The PDK used here is IHP SG13G2 with a modified .lib file: the timing, capacitance and power values were changed, while the .lef, .gds and wire RC files are unchanged. All results below are for the modified .lib, and differ from what the original PDK gives.

`src/rtl/serial_subtractor.sv`:
```
// Bit-serial LSB-first subtractor: a - b - bin over WIDTH cycles.
// Optional signed-overflow output enabled by SERIAL_SUB_OVF_EN.
module serial_subtractor #(
  parameter int WIDTH = 4
) (
  input  logic             clk,
  input  logic             rst,
  input  logic             start_valid,
  output logic             start_ready,
  input  logic [WIDTH-1:0] a,
  input  logic [WIDTH-1:0] b,
  input  logic             bin,
  output logic             done_valid,
  input  logic             done_ready,
  output logic [WIDTH-1:0] diff,
`ifdef SERIAL_SUB_OVF_EN
  output logic             ovf,
`endif
  output logic             bout
);

  localparam int CW = $clog2(WIDTH);

  typedef enum logic [1:0] {
    IDLE,
    RUN,
    DONE
  } state_t;

  state_t state;
  state_t nxt;

  logic [CW-1:0]    cnt;
  logic [WIDTH-1:0] sa;
  logic [WIDTH-1:0] sb;
  logic [WIDTH-1:0] res;
  logic             br;
  logic             d;
  logic             br_next;
  logic             accept;
  logic             last;
  logic             sr_d;
  logic             dv_d;

  assign accept = (state == IDLE) & start_valid & start_ready;
  assign last   = (state == RUN) & (cnt == CW'(WIDTH - 1));

  assign d       = sa[0] ^ sb[0] ^ br;
  assign br_next = (~sa[0] & sb[0]) | (~(sa[0] ^ sb[0]) & br);

  always_ff @(posedge clk or posedge rst) begin
    if (rst) state <= IDLE;
    else     state <= nxt;
  end

  always_comb begin
    nxt = state;
    unique case (state)
      IDLE:    if (accept) nxt = RUN;
      RUN:     if (last) nxt = DONE;
      DONE:    if (done_valid & done_ready) nxt = IDLE;
      default: nxt = IDLE;
    endcase
  end

  // Handshake outputs are registered from the next state
  always_comb begin
    sr_d = (nxt == IDLE);
    dv_d = (nxt == DONE);
  end

  always_ff @(posedge clk or posedge rst) begin
    if (rst) begin
      start_ready <= 1'b0;
      done_valid  <= 1'b0;
    end else begin
      start_ready <= sr_d;
      done_valid  <= dv_d;
    end
  end

  always_ff @(posedge clk or posedge rst) begin
    if (rst) begin
      sa   <= '0;
      sb   <= '0;
      res  <= '0;
      br   <= 1'b0;
      cnt  <= '0;
      diff <= '0;
      bout <= 1'b0;
`ifdef SERIAL_SUB_OVF_EN
      ovf  <= 1'b0;
`endif
    end else if (accept) begin
      sa  <= a;
      sb  <= b;
      br  <= bin;
      cnt <= '0;
    end else if (state == RUN) begin
      sa  <= sa >> 1;
      sb  <= sb >> 1;
      br  <= br_next;
      res <= {d, res[WIDTH-1:1]};
      cnt <= cnt + CW'(1);
      if (last) begin
        diff <= {d, res[WIDTH-1:1]};
        bout <= br_next;
`ifdef SERIAL_SUB_OVF_EN
        // On the last step sa[0]/sb[0] hold the operand MSBs
        ovf  <= (sa[0] ^ sb[0]) & (d ^ sa[0]);
`endif
      end
    end
  end

endmodule

```
`config.mk`:
```
export PLATFORM = ihp-sg13g2
export DESIGN_NAME = serial_subtractor
export DESIGN_NICKNAME = d
export VERILOG_FILES = /design/src/rtl/serial_subtractor.sv
export SDC_FILE = /design/constraint.sdc
export NUM_CORES = 1
export LEC_CHECK = 0
export BUFFER_PORTS_ARGS = -buffer_cell sg13g2_buf_2
export CAP_MARGIN = 5
export CORE_MARGIN = 20
export CORE_UTILIZATION = 30
export CTS_BUF_LIST = sg13g2_buf_2 sg13g2_buf_4 sg13g2_buf_8
export DETAILED_ROUTE_END_ITERATION = 16
export LIB_FILES = /design/modified/sg13g2_stdcell_typ_1p20V_25C.lib
export SETUP_SLACK_MARGIN = 0.05
export SYNTH_ARGS = -nofsm -noshare
export SYNTH_HDL_FRONTEND = slang
export SYNTH_SLANG_ARGS = --single-unit
```
`constraint.sdc`:
```
create_clock -name clk -period 1.3 [get_ports clk]
set_clock_uncertainty 0.2 [all_clocks]
set_input_delay 0.195 -clock clk [delete_from_list [all_inputs] [get_ports clk]]
set_output_delay 0.195 -clock clk [all_outputs]
set_load 0.01 [all_outputs]
```
`ihp-sg13g2_excerpts/config.mk`:
```
# From ihp-sg13g2/config.mk (excerpt)
# A value set with ?= is a default, which the design's own settings replace.
export DONT_USE_CELLS += \
sg13g2_lgcp_1 \
sg13g2_sighold \
sg13g2_slgcp_1 \
sg13g2_dfrbp_2
export MIN_ROUTING_LAYER    ?= Metal2
export MAX_ROUTING_LAYER    ?= Metal5
```
`ihp-sg13g2_excerpts/tech.lef`:
```
# From ihp-sg13g2/lef/sg13g2_tech.lef (excerpt)
LAYER Metal2
  TYPE ROUTING ;
  DIRECTION VERTICAL ;
  PITCH 0.48 ;
  WIDTH 0.20 ;
END Metal2
LAYER Metal3
  TYPE ROUTING ;
  DIRECTION HORIZONTAL ;
  PITCH 0.42 ;
  WIDTH 0.20 ;
END Metal3
LAYER Metal4
  TYPE ROUTING ;
  DIRECTION VERTICAL ;
  PITCH 0.48 ;
  WIDTH 0.20 ;
END Metal4
LAYER Metal5
  TYPE ROUTING ;
  DIRECTION HORIZONTAL ;
  PITCH 0.42 ;
  WIDTH 0.20 ;
END Metal5
# From ihp-sg13g2/lef/sg13g2_stdcell.lef (excerpt)
SITE CoreSite
  CLASS CORE ;
  SIZE 0.48 BY 3.78 ;
END CoreSite
```
`ihp-sg13g2_excerpts/setRC.tcl`:
```
# From ihp-sg13g2/setRC.tcl (excerpt)
# kohm/um and pF/um, for estimates until the routed wires are extracted.
set_layer_rc -layer Metal2 -resistance 2.53519E-03 -capacitance 1.69121E-04
set_layer_rc -layer Metal3 -resistance 1.54329E-03 -capacitance 1.82832E-04
set_layer_rc -layer Metal4 -resistance 6.31424E-04 -capacitance 1.66454E-04
set_layer_rc -layer Metal5 -resistance 6.84051E-04 -capacitance 8.57431E-05
set_wire_rc -signal -resistance 2.07259E-03 -capacitance 1.73072E-04
set_wire_rc -clock -resistance 2.48603E-03 -capacitance 1.44812E-04
```
`ihp-sg13g2_excerpts/modified/cells.lib`:
```
/* Modified .lib (not the original IHP SG13G2 values) */
/* An excerpt, not the whole library; the values are the modified ones that the flow read. Cells:
   for some kinds of gate, the type with the most total area after synthesis. It also covers part of
   the worst setup path after layout. Delay tables are given for some arcs of that path, cut to the
   rows and columns near its slews and loads. The other tables are samples, cut to their first index
   points. Everything else is left out. */
/* /design/modified/sg13g2_stdcell_typ_1p20V_25C.lib (modified) */
library (sg13g2_stdcell_typ_1p20V_25C) {
  delay_model : table_lookup;
  capacitive_load_unit (1,pf);
  leakage_power_unit : "1pW";
  time_unit : "1ns";
  voltage_unit : "1V";
  input_threshold_pct_fall : 50;
  input_threshold_pct_rise : 50;
  nom_voltage : 1.2;
  output_threshold_pct_fall : 50;
  output_threshold_pct_rise : 50;
  slew_lower_threshold_pct_fall : 20;
  slew_lower_threshold_pct_rise : 20;
  slew_upper_threshold_pct_fall : 80;
  slew_upper_threshold_pct_rise : 80;
  power_lut_template (POWER_7x7ds1) {
    variable_1 : input_transition_time;
    variable_2 : total_output_net_capacitance;
  }
  lu_table_template (TIMING_DELAY_7x7ds1) {
    variable_1 : input_net_transition;
    variable_2 : total_output_net_capacitance;
  }
  power_lut_template (passive_POWER_7x1ds1) {
    variable_1 : input_transition_time;
  }
  cell (sg13g2_a22oi_1) {
    area : 10.8486;
    cell_leakage_power : 240.236;
    pin (Y) {
      direction : "output";
      function : "!((A1*A2)+(B1*B2))";
      timing () {
        related_pin : "A1";
        timing_sense : negative_unate;
        timing_type : combinational;
        cell_rise (TIMING_DELAY_7x7ds1) {
          index_1 ("0.0186, 0.0966");
          index_2 ("0.001, 0.0234, 0.039");
          values ( \
            "0.0665126, 0.228226, 0.339161", \
            "0.100894, 0.269193, 0.380587" \
          );
        }
      }
    }
    pin (A1) {
      direction : "input";
      capacitance : 0.00350708;
    }
    pin (A2) {
      direction : "input";
      capacitance : 0.00349813;
    }
    pin (B1) {
      direction : "input";
      capacitance : 0.00343279;
    }
    pin (B2) {
      direction : "input";
      capacitance : 0.00340739;
    }
  }
  cell (sg13g2_and2_1) {
    area : 9.072;
    cell_leakage_power : 174.765;
    pin (X) {
      direction : "output";
      function : "(A*B)";
      timing () {
        related_pin : "A";
        timing_sense : positive_unate;
        timing_type : combinational;
        cell_rise (TIMING_DELAY_7x7ds1) {
          index_1 ("0.0186, 0.0966");
          index_2 ("0.001, 0.0234");
          values ( \
            "0.0822089, 0.167502", \
            "0.122124, 0.208624" \
          );
        }
      }
    }
    pin (A) {
      direction : "input";
      capacitance : 0.00300022;
    }
    pin (B) {
      direction : "input";
      capacitance : 0.00299262;
    }
  }
  cell (sg13g2_buf_1) {
    area : 7.2576;
    cell_leakage_power : 173.198;
    pin (X) {
      direction : "output";
      function : "A";
      timing () {
        related_pin : "A";
        timing_sense : positive_unate;
        timing_type : combinational;
        cell_fall (TIMING_DELAY_7x7ds1) {
          index_1 ("0.0186, 0.0966");
          index_2 ("0.0234, 0.039, 0.0648");
          values ( \
            "0.0776815, 0.102797, 0.144121", \
            "0.102338, 0.127501, 0.168858" \
          );
        }
      }
    }
    pin (A) {
      direction : "input";
      capacitance : 0.00310084;
    }
  }
  cell (sg13g2_dfrbpq_1) {
    area : 48.9888;
    cell_leakage_power : 924.034;
    pin (Q) {
      direction : "output";
      function : "IQ";
      timing () {
        related_pin : "CLK";
        timing_sense : non_unate;
        timing_type : rising_edge;
        cell_fall (TIMING_DELAY_7x7ds1) {
          index_1 ("0.0186, 0.0966");
          index_2 ("0.001, 0.0234");
          values ( \
            "0.169714, 0.23003", \
            "0.211083, 0.271538" \
          );
        }
      }
    }
    pin (CLK) {
      direction : "input";
      capacitance : 0.00279738;
      internal_power () {
        rise_power (passive_POWER_7x1ds1) {
          index_1 ("0.0186, 0.0966, 0.174");
          values ( \
            "0.0128143, 0.0123662, 0.0123968" \
          );
        }
      }
    }
    pin (D) {
      direction : "input";
      capacitance : 0.00143382;
    }
    pin (RESET_B) {
      direction : "input";
      capacitance : 0.00513753;
    }
    ff (IQ,IQN) {
      clear : "RESET_B'";
      clocked_on : "CLK";
      next_state : "D";
    }
  }
  cell (sg13g2_inv_1) {
    area : 5.4432;
    cell_leakage_power : 81.9042;
    pin (Y) {
      direction : "output";
      function : "!(A)";
      timing () {
        related_pin : "A";
        timing_sense : negative_unate;
        timing_type : combinational;
        cell_rise (TIMING_DELAY_7x7ds1) {
          index_1 ("0.0186, 0.0966, 0.174");
          index_2 ("0.001, 0.0234");
          values ( \
            "0.0213873, 0.0882928", \
            "0.0414267, 0.132474", \
            "0.0514377, 0.167471" \
          );
        }
      }
    }
    pin (A) {
      direction : "input";
      capacitance : 0.0029248;
    }
  }
  cell (sg13g2_mux2_1) {
    area : 18.144;
    cell_leakage_power : 603.531;
    pin (X) {
      direction : "output";
      function : "(!S*A0)+(S*A1)";
      timing () {
        related_pin : "A0";
        timing_sense : positive_unate;
        timing_type : combinational;
        cell_rise (TIMING_DELAY_7x7ds1) {
          index_1 ("0.0186, 0.0966, 0.174");
          index_2 ("0.001, 0.0234");
          values ( \
            "0.100314, 0.189982", \
            "0.145406, 0.235497", \
            "0.176091, 0.267316" \
          );
        }
      }
      internal_power () {
        related_pin : "S";
        rise_power (POWER_7x7ds1) {
          index_1 ("0.0186, 0.0966");
          index_2 ("0.001, 0.0234");
          values ( \
            "0.0122536, 0.0127674", \
            "0.0121303, 0.0126181" \
          );
        }
      }
    }
    pin (A0) {
      direction : "input";
      capacitance : 0.00336447;
    }
    pin (A1) {
      direction : "input";
      capacitance : 0.00349038;
    }
    pin (S) {
      direction : "input";
      capacitance : 0.00611088;
    }
  }
  cell (sg13g2_nand2_1) {
    area : 7.2576;
    cell_leakage_power : 159.241;
    pin (Y) {
      direction : "output";
      function : "!(A*B)";
      timing () {
        related_pin : "A";
        timing_sense : negative_unate;
        timing_type : combinational;
        cell_rise (TIMING_DELAY_7x7ds1) {
          index_1 ("0.0186, 0.0966");
          index_2 ("0.001, 0.0234, 0.039");
          values ( \
            "0.0243083, 0.0929405, 0.139203", \
            "0.046765, 0.138579, 0.186491" \
          );
        }
      }
    }
    pin (A) {
      direction : "input";
      capacitance : 0.00380943;
    }
    pin (B) {
      direction : "input";
      capacitance : 0.00393112;
    }
  }
  cell (sg13g2_nor2_1) {
    area : 7.2576;
    cell_leakage_power : 109.459;
    pin (Y) {
      direction : "output";
      function : "!(A+B)";
    }
    pin (A) {
      direction : "input";
      capacitance : 0.00276702;
    }
    pin (B) {
      direction : "input";
      capacitance : 0.00265634;
    }
  }
  cell (sg13g2_nor2b_2) {
    area : 12.7008;
    pin (Y) {
      direction : "output";
      function : "!(A+!B_N)";
      timing () {
        related_pin : "B_N";
        timing_sense : positive_unate;
        timing_type : combinational;
        cell_fall (TIMING_DELAY_7x7ds1) {
          index_1 ("0.0186, 0.0966, 0.174");
          index_2 ("0.001, 0.0468, 0.078");
          values ( \
            "0.0644456, 0.119395, 0.152634", \
            "0.0982928, 0.154208, 0.187509", \
            "0.120963, 0.178163, 0.211548" \
          );
        }
      }
    }
    pin (A) {
      direction : "input";
      capacitance : 0.0051612;
    }
    pin (B_N) {
      direction : "input";
      capacitance : 0.00243923;
    }
  }
  cell (sg13g2_o21ai_1) {
    area : 9.072;
    cell_leakage_power : 184.894;
    pin (Y) {
      direction : "output";
      function : "!((A1+A2)*B1)";
      timing () {
        related_pin : "A2";
        timing_sense : negative_unate;
        timing_type : combinational;
        cell_rise (TIMING_DELAY_7x7ds1) {
          index_1 ("0.0186, 0.0966");
          index_2 ("0.001, 0.0234");
          values ( \
            "0.0596535, 0.220691", \
            "0.0896553, 0.257032" \
          );
        }
      }
      internal_power () {
        related_pin : "B1";
        rise_power (POWER_7x7ds1) {
          index_1 ("0.0186, 0.0966");
          index_2 ("0.001, 0.0234");
          values ( \
            "0.00205411, 0.00267701", \
            "0.00186809, 0.00239073" \
          );
        }
      }
    }
    pin (A1) {
      direction : "input";
      capacitance : 0.00367499;
    }
    pin (A2) {
      direction : "input";
      capacitance : 0.00364125;
    }
    pin (B1) {
      direction : "input";
      capacitance : 0.0034985;
    }
  }
  cell (sg13g2_or2_1) {
    area : 9.072;
    cell_leakage_power : 209.109;
    pin (X) {
      direction : "output";
      function : "(A+B)";
    }
    pin (A) {
      direction : "input";
      capacitance : 0.00306125;
    }
    pin (B) {
      direction : "input";
      capacitance : 0.00284843;
    }
  }
  cell (sg13g2_or2_2) {
    area : 10.8864;
    pin (X) {
      direction : "output";
      function : "(A+B)";
      timing () {
        related_pin : "A";
        timing_sense : positive_unate;
        timing_type : combinational;
        cell_fall (TIMING_DELAY_7x7ds1) {
          index_1 ("0.0186, 0.0966");
          index_2 ("0.001, 0.0468");
          values ( \
            "0.144683, 0.238822", \
            "0.18147, 0.276235" \
          );
        }
      }
    }
    pin (A) {
      direction : "input";
      capacitance : 0.00304555;
    }
    pin (B) {
      direction : "input";
      capacitance : 0.0028317;
    }
  }
  cell (sg13g2_xnor2_1) {
    area : 14.5152;
    cell_leakage_power : 381.743;
    pin (Y) {
      direction : "output";
      function : "!(A^B)";
      timing () {
        related_pin : "A";
        timing_sense : non_unate;
        timing_type : combinational;
        cell_rise (TIMING_DELAY_7x7ds1) {
          index_1 ("0.0186, 0.0966, 0.174");
          index_2 ("0.001, 0.0234");
          values ( \
            "0.0456927, 0.156589", \
            "0.0688278, 0.18361", \
            "0.0831996, 0.206948" \
          );
        }
      }
    }
    pin (A) {
      direction : "input";
      capacitance : 0.00663371;
    }
    pin (B) {
      direction : "input";
      capacitance : 0.00600421;
    }
  }
}
```
(results with the modified .lib)
After elaboration in Yosys (flattened, before gate mapping) --
Cells that the tools add are included.
Operators by class: eq/ne operators 4, bitwise logic cells 12, muxes and demuxes 12, $add $sub $neg 1, reductions and logical operators 5
Operators with widths (count):
- 4-bit two-way mux | 4
- 2-bit two-way mux | 5
- 1-bit bitwise AND | 6
- 2-bit == test (second input constant) | 3
- 2-bit case mux with 3 select lines | 1
- 2-bit zero test | 2
- 1-bit inverter | 3
- 3-bit AND reduction | 1
- 2-bit by 1-bit adder with 2-bit output (second input constant) | 1
- 2-bit by 1-bit == test with 1-bit output (second input constant) | 1
- 1-bit two-way mux | 2
- 2-bit AND reduction | 1
- 2-bit nonzero test | 1
- 1-bit XOR | 2
- 1-bit bitwise OR | 1
Word-level totals: register bits 24

Longest topological paths before layout --
depth in word-level cells 6, mapped depth 5

Worst setup path before layout --
Ideal clock, no wire load.
path type register -> register, start point reg state[0], end point reg diff[0], arrival 825 ps, period minus slack after synthesis 1158 ps, data required time 967 ps, slack 142 ps, path buffers 0, stages on the path, launching flop included 4, setup time 133 ps, cells stage by stage dfrbpq_1 -> nor2b_2 -> nand3_1 -> mux2_1
Between the ends: word-level cells in the longest chain between the ends 5, elaborated cells on any way between the ends 7, those cells by class 1 x eq/ne; 4 x bitwise; 2 x reduce/logical
Ends and longest elaborated chain:
- from (decl) | RTL line 30 | state_t state;
- from (signal assigned) | RTL line 53 | else state <= nxt;
- 2-bit zero test | RTL line 45 | assign accept = (state == IDLE) & start_valid & start_ready;
- 1-bit bitwise AND (2 in a row) | RTL line 45
- 1-bit inverter (no line)
- 3-bit AND reduction (no line) (*)
- to (signal assigned) | RTL line 106 | diff <= {d, res[WIDTH-1:1]};
- to (decl) | RTL line 15 | output logic [WIDTH-1:0] diff,
Every way passes the cells marked *; elsewhere a longest branch is shown, timed or not. A chain may end at the register's enable or synchronous reset.

Worst setup path in the final report --
start point reg state[0], end point reg sb[1]
Between the ends: word-level cells in the longest chain between the ends 4, elaborated cells on any way between the ends 6, those cells by class 1 x eq/ne; 1 x mux; 2 x bitwise; 2 x reduce/logical
Ends and longest elaborated chain:
- 2-bit zero test | RTL line 45
- 1-bit bitwise AND (2 in a row) | RTL line 45
- 4-bit two-way mux / 2-bit nonzero test (equally long branches)
- to (signal assigned) | RTL line 101 | sb <= sb >> 1;
- to (decl) | RTL line 35 | logic [WIDTH-1:0] sb;
Several ways; a longest one is shown, not always the timed one.

The excerpt's cells in the synthesized netlist --
Cells by type:
- dfrbpq_1 | count 22, area 1077.8 µm²
- mux2_1 | count 7, area 127.0 µm²
- o21ai_1 | count 14, area 127.0 µm²
- a22oi_1 | count 7, area 75.9 µm²
- inv_1 | count 8, area 43.5 µm²
- nand2_1 | count 6, area 43.5 µm²
- or2_1 | count 3, area 27.2 µm²
- buf_1 | count 3, area 21.8 µm²
- nor2_1 | count 3, area 21.8 µm²
- and2_1 | count 2, area 18.1 µm²
- xnor2_1 | count 1, area 14.5 µm²
- nor2b_2 | count 1, area 12.7 µm²
- other types (7) | count 9, area 88.9 µm²
- all cells | count 86, area 1699.8 µm²

Cell delays on the worst setup path of the routed design --
With extracted wires. A load is pins plus wire; the timer also models wire resistance, so a delay can differ from the table's value at that load.
Start of the path: path type register -> register, launch clock arrival 0.1393 ns
Arc by arc:
- dfrbpq_1 | arc CLK->Q, edge in and out rise->fall, input wire delay 0.0000 ns, slew at the input 0.0321 ns, fanout 5, load capacitance 0.0197 pF, arc delay 0.2271 ns, arrival at the output 0.3664 ns
- nor2b_2 | arc B_N->Y, edge in and out fall->fall, input wire delay 0.0002 ns, slew at the input 0.0749 ns, fanout 4, load capacitance 0.0165 pF, arc delay 0.1076 ns, arrival at the output 0.4742 ns
- buf_1 | arc A->X, edge in and out fall->fall, input wire delay 0.0001 ns, slew at the input 0.0466 ns, fanout 8, load capacitance 0.0384 pF, arc delay 0.1103 ns, arrival at the output 0.5846 ns
- or2_2 | arc A->X, edge in and out fall->fall, input wire delay 0.0004 ns, slew at the input 0.0893 ns, fanout 7, load capacitance 0.0309 pF, arc delay 0.2395 ns, arrival at the output 0.8246 ns
- o21ai_1 | arc A2->Y, edge in and out fall->rise, input wire delay 0.0004 ns, slew at the input 0.0898 ns, fanout 1, load capacitance 0.0067 pF, arc delay 0.1297 ns, arrival at the output 0.9547 ns
End of the path: arrival 0.9548 ns, data required time 1.0841 ns, slack 0.1293 ns

(results with the modified .lib)
==> impl_metrics.py <==
metrics = {
    "global_route": {
        "track_usage_pct": 3.23,
        "grt_max_degree": 9,
        "grt_overflow": 0,
        "grt_use_metal3_pct": 5.35,
        "antenna_found_initial": 0,
        "grt_pass1_vias": 733,
        "busiest_layer": "Metal2",
        "grt_util_metal2_pct": 7.89,
        "grt_pass1_wl_mm": 4.56,
        "use_metal4_pct": 0,
    },
    "yosys": {
        "synth_xor_area_share_pct": 0.854,
        "avgSynthCellArea_um2": 19.8,
        "synth_ff_type": "dfrbpq_1",
        "synthSimpleGateAreaFrac_pct": 11.2,
        "yosysTopAreaCellShare_pct": 63.4,
        "synth_cell_types": 19,
        "ys_warn_count": 1,
        "synthesis.nets": 99,
        "syn_area_um2": 1700,
        "synth_comb_area_leader": "compound AO/OA/AOI/OAI gates",
        "synthMuxAreaShare_pct": 7.47,
        "seq_area_frac_synth_pct": 63.4,
        "synth.largest_area_cell": "dfrbpq_1",
        "synth_cells": 86,
        "ys_ff_latch": 22,
        "synthTopCellsByArea": "dfrbpq_1 63%, mux2_1 7.5%, o21ai_1 7.5%",
        "synth_compound_area_share_pct": 13.2,
    },
    "critical_path": {
        "cpPeakStageDelay_ns": 0.24,
        "critPathTopFamily": "simple AND/OR/NAND/NOR gates",
        "required_ns": 1.08,
        "cp-start-kind": "flip-flop",
        "cp-end-kind": "flip-flop",
        "cp_data_arrival_time_ns": 0.95,
        "path_max_fanout": 8,
        "r2r-start": "state[0]$_DFF_PP0_",
        "crit_type": "reg -> reg",
        "r2r_end": "sb[1]$_DFFE_PP0P_",
        "path_buf_inv": 1,
        "reg2reg_depth": 4,
        "cpMaxStageDelayCell": "or2_2",
        "r2r_setup_slack_ns": 0.13,
        "crit_chain": "nor2b_2 > buf_1 > or2_2 > o21ai_1",
    },
    "detailed_routing": {
        "vias": 679,
        "first_pass_iters": 4,
        "first_iter_violations": 55,
        "viasPerCell": 5.85,
        "routed_wl_mm": 2.87,
        "route.detailed.drc": 0,
        "ant_nets": 0,
        "wire_per_inst_um": 24.8,
    },
    "clocking": {
        "cts.clk_slew.worst_paths_ns": 0.03,
        "cts_sinks": 22,
        "clockRootBuffer": "buf_4",
        "cts_buffers": 5,
        "ctsLongestPathBuffers": 2,
        "tritoncts": "built",
        "insertion_delay_ns": 0.14,
        "htreeDepth": 2,
        "postCtsSetupBuffers": 0,
    },
    "die": {
        "nWellTaps": 0,
        "die_w_um": 115,
        "fp.dieH_um": 115,
        "initial_utilization_pct": 31.6,
        "core_region_area_um2": 5380,
        "num_io_pins": 20,
        "fp-row-count": 19,
        "dieArea_um2": 13300,
    },
    "placement": {
        "placed_cell_area_um2": 1900,
        "place_worst_setup_slack_ns": 0.108,
        "post-dp-hpwl_mm": 2.18,
        "dpl.cell_count": 109,
        "port_buffers": 19,
        "gp_congestion": 0.492,
    },
    "layout": {
        "syn_to_final_growth_pct": 17.0,
        "drive_above_1_share_pct": 23.3,
        "final_nets": 129,
        "diodes": 0,
        "mostFrequentLayoutCell": "dfrbpq_1",
        "post-route-util_pct": 37.0,
        "fill_cells": 352,
        "fin_area_um2": 1990,
        "fin_cells": 116,
        "final_cell_mix": "22 x dfrbpq_1, 20 x buf_2, 14 x o21ai_1",
    },
    "sta": {
        "whs_ns": 0.0144,
        "max_freq_mhz": 854,
        "hold_viol_final": 0,
        "final.min_clock_period_ns": 1.17,
        "tns_ns": 0,
        "worstMarginPinSlew_ns": 0.209,
        "relSlewSlack_pct": 91.7,
        "finalSetupViolations": 0,
        "fin_crit_sh_pct": 90.1,
        "drv_fanout": 0,
        "rsz0062_at_grt": "false",
        "slew_violations": 0,
        "fin_ws_ns": 0.129,
    },
    "status": {
        "status": "finished clean",
    },
    "run": {
        "drv_cap": 0,
    },
    "power": {
        "power_density_nw_per_um2": 1370,
        "leakage_nw": 476,
        "ir_drop_uv": 7480,
        "p_total_mw": 2.73,
    },
    "min_path": {
        "hp-start": "a[3]",
        "hold_class": "in -> reg",
        "whs_endpoint": "sa[3]$_DFFE_PP0P_",
        "whs_path_depth": 3,
    },
}
-- cell usage after synthesis (2+ instances only) --
library cell   n
buf_1          3
nor2b_1        2
nor2_1         3
or2_1          3
nand2b_1       2
dfrbpq_1      22
o21ai_1       14
inv_1          8
nand2_1        6
and2_1         2
a22oi_1        7
mux2_1         7
-- worst reg2reg max path, stage delays in order, from the launching register on --
cell,delay (ns)
dfrbpq_1,0.23
nor2b_2,0.11
buf_1,0.11
or2_2,0.24
o21ai_1,0.13
-- timing repair --
item,4_1_cts,5_1_grt
endpoints found under the setup margin,0,2
gates resized for setup,0,1
hold buffers,0,0
-- registers in the layout (all words and copies together), names as in the netlist --
name and count:
diff 4, sa 4, sb 4, res 3, cnt 2, bout 1, br 1, done_valid 1
start_ready 1, state 1
-- cells by family (layout without fill, tap and decap cells) --
kind of cell	after synthesis	in the layout
mux	7	7
flops	22	22
buf+inv	11	41
xor+xnor	1	1
compound gates	23	23
simple gates	22	22
-- worst max-delay path by stage --
stage / from / end / slack, ns / cells past startpoint
2_1_floorplan: state[0]$_DFF_PP0_ / diff[0]$_DFFE_PP0P_ / 0.14 / 3
3_5_place_dp: state[0]$_DFF_PP0_ / sa[1]$_DFFE_PP0P_ / 0.11 / 4
4_1_cts: state[0]$_DFF_PP0_ / sb[1]$_DFFE_PP0P_ / 0.09 / 4
5_1_grt: done_valid$_DFF_PP0_ / sb[1]$_DFFE_PP0P_ / 0.08 / 4
6_report: state[0]$_DFF_PP0_ / sb[1]$_DFFE_PP0P_ / 0.13 / 4
3_3_place_gp: start_valid / sa[2]$_DFFE_PP0P_ / 0.13 / 5
-- area by class of cell --
type,instances,area (um^2),area share (%)
Timing Repair Buffer,26,225,11.3
Inverter,8,43.5,2.19
Sequential cell,22,1080,54.2
Multi-Input combinational cell,53,559,28.1
Clock inverter,2,10.9,0.547
Clock buffer,5,72.6,3.65
-- where the power goes --
group	switching, mW	internal [mW]	total (mW)
Combinational	0.330	0.379	0.710
Clock	0.162	0.163	0.326
Sequential	0.135	1.56	1.70
Total	0.627	2.10	2.73
-- metal layers --
metal   wire, um  part of all wire [%]
Metal3      1340                    47
Metal2      1530                    53
Metal5         0                     0
Metal4         2                 0.070
(Power assumes the default switching activity.)
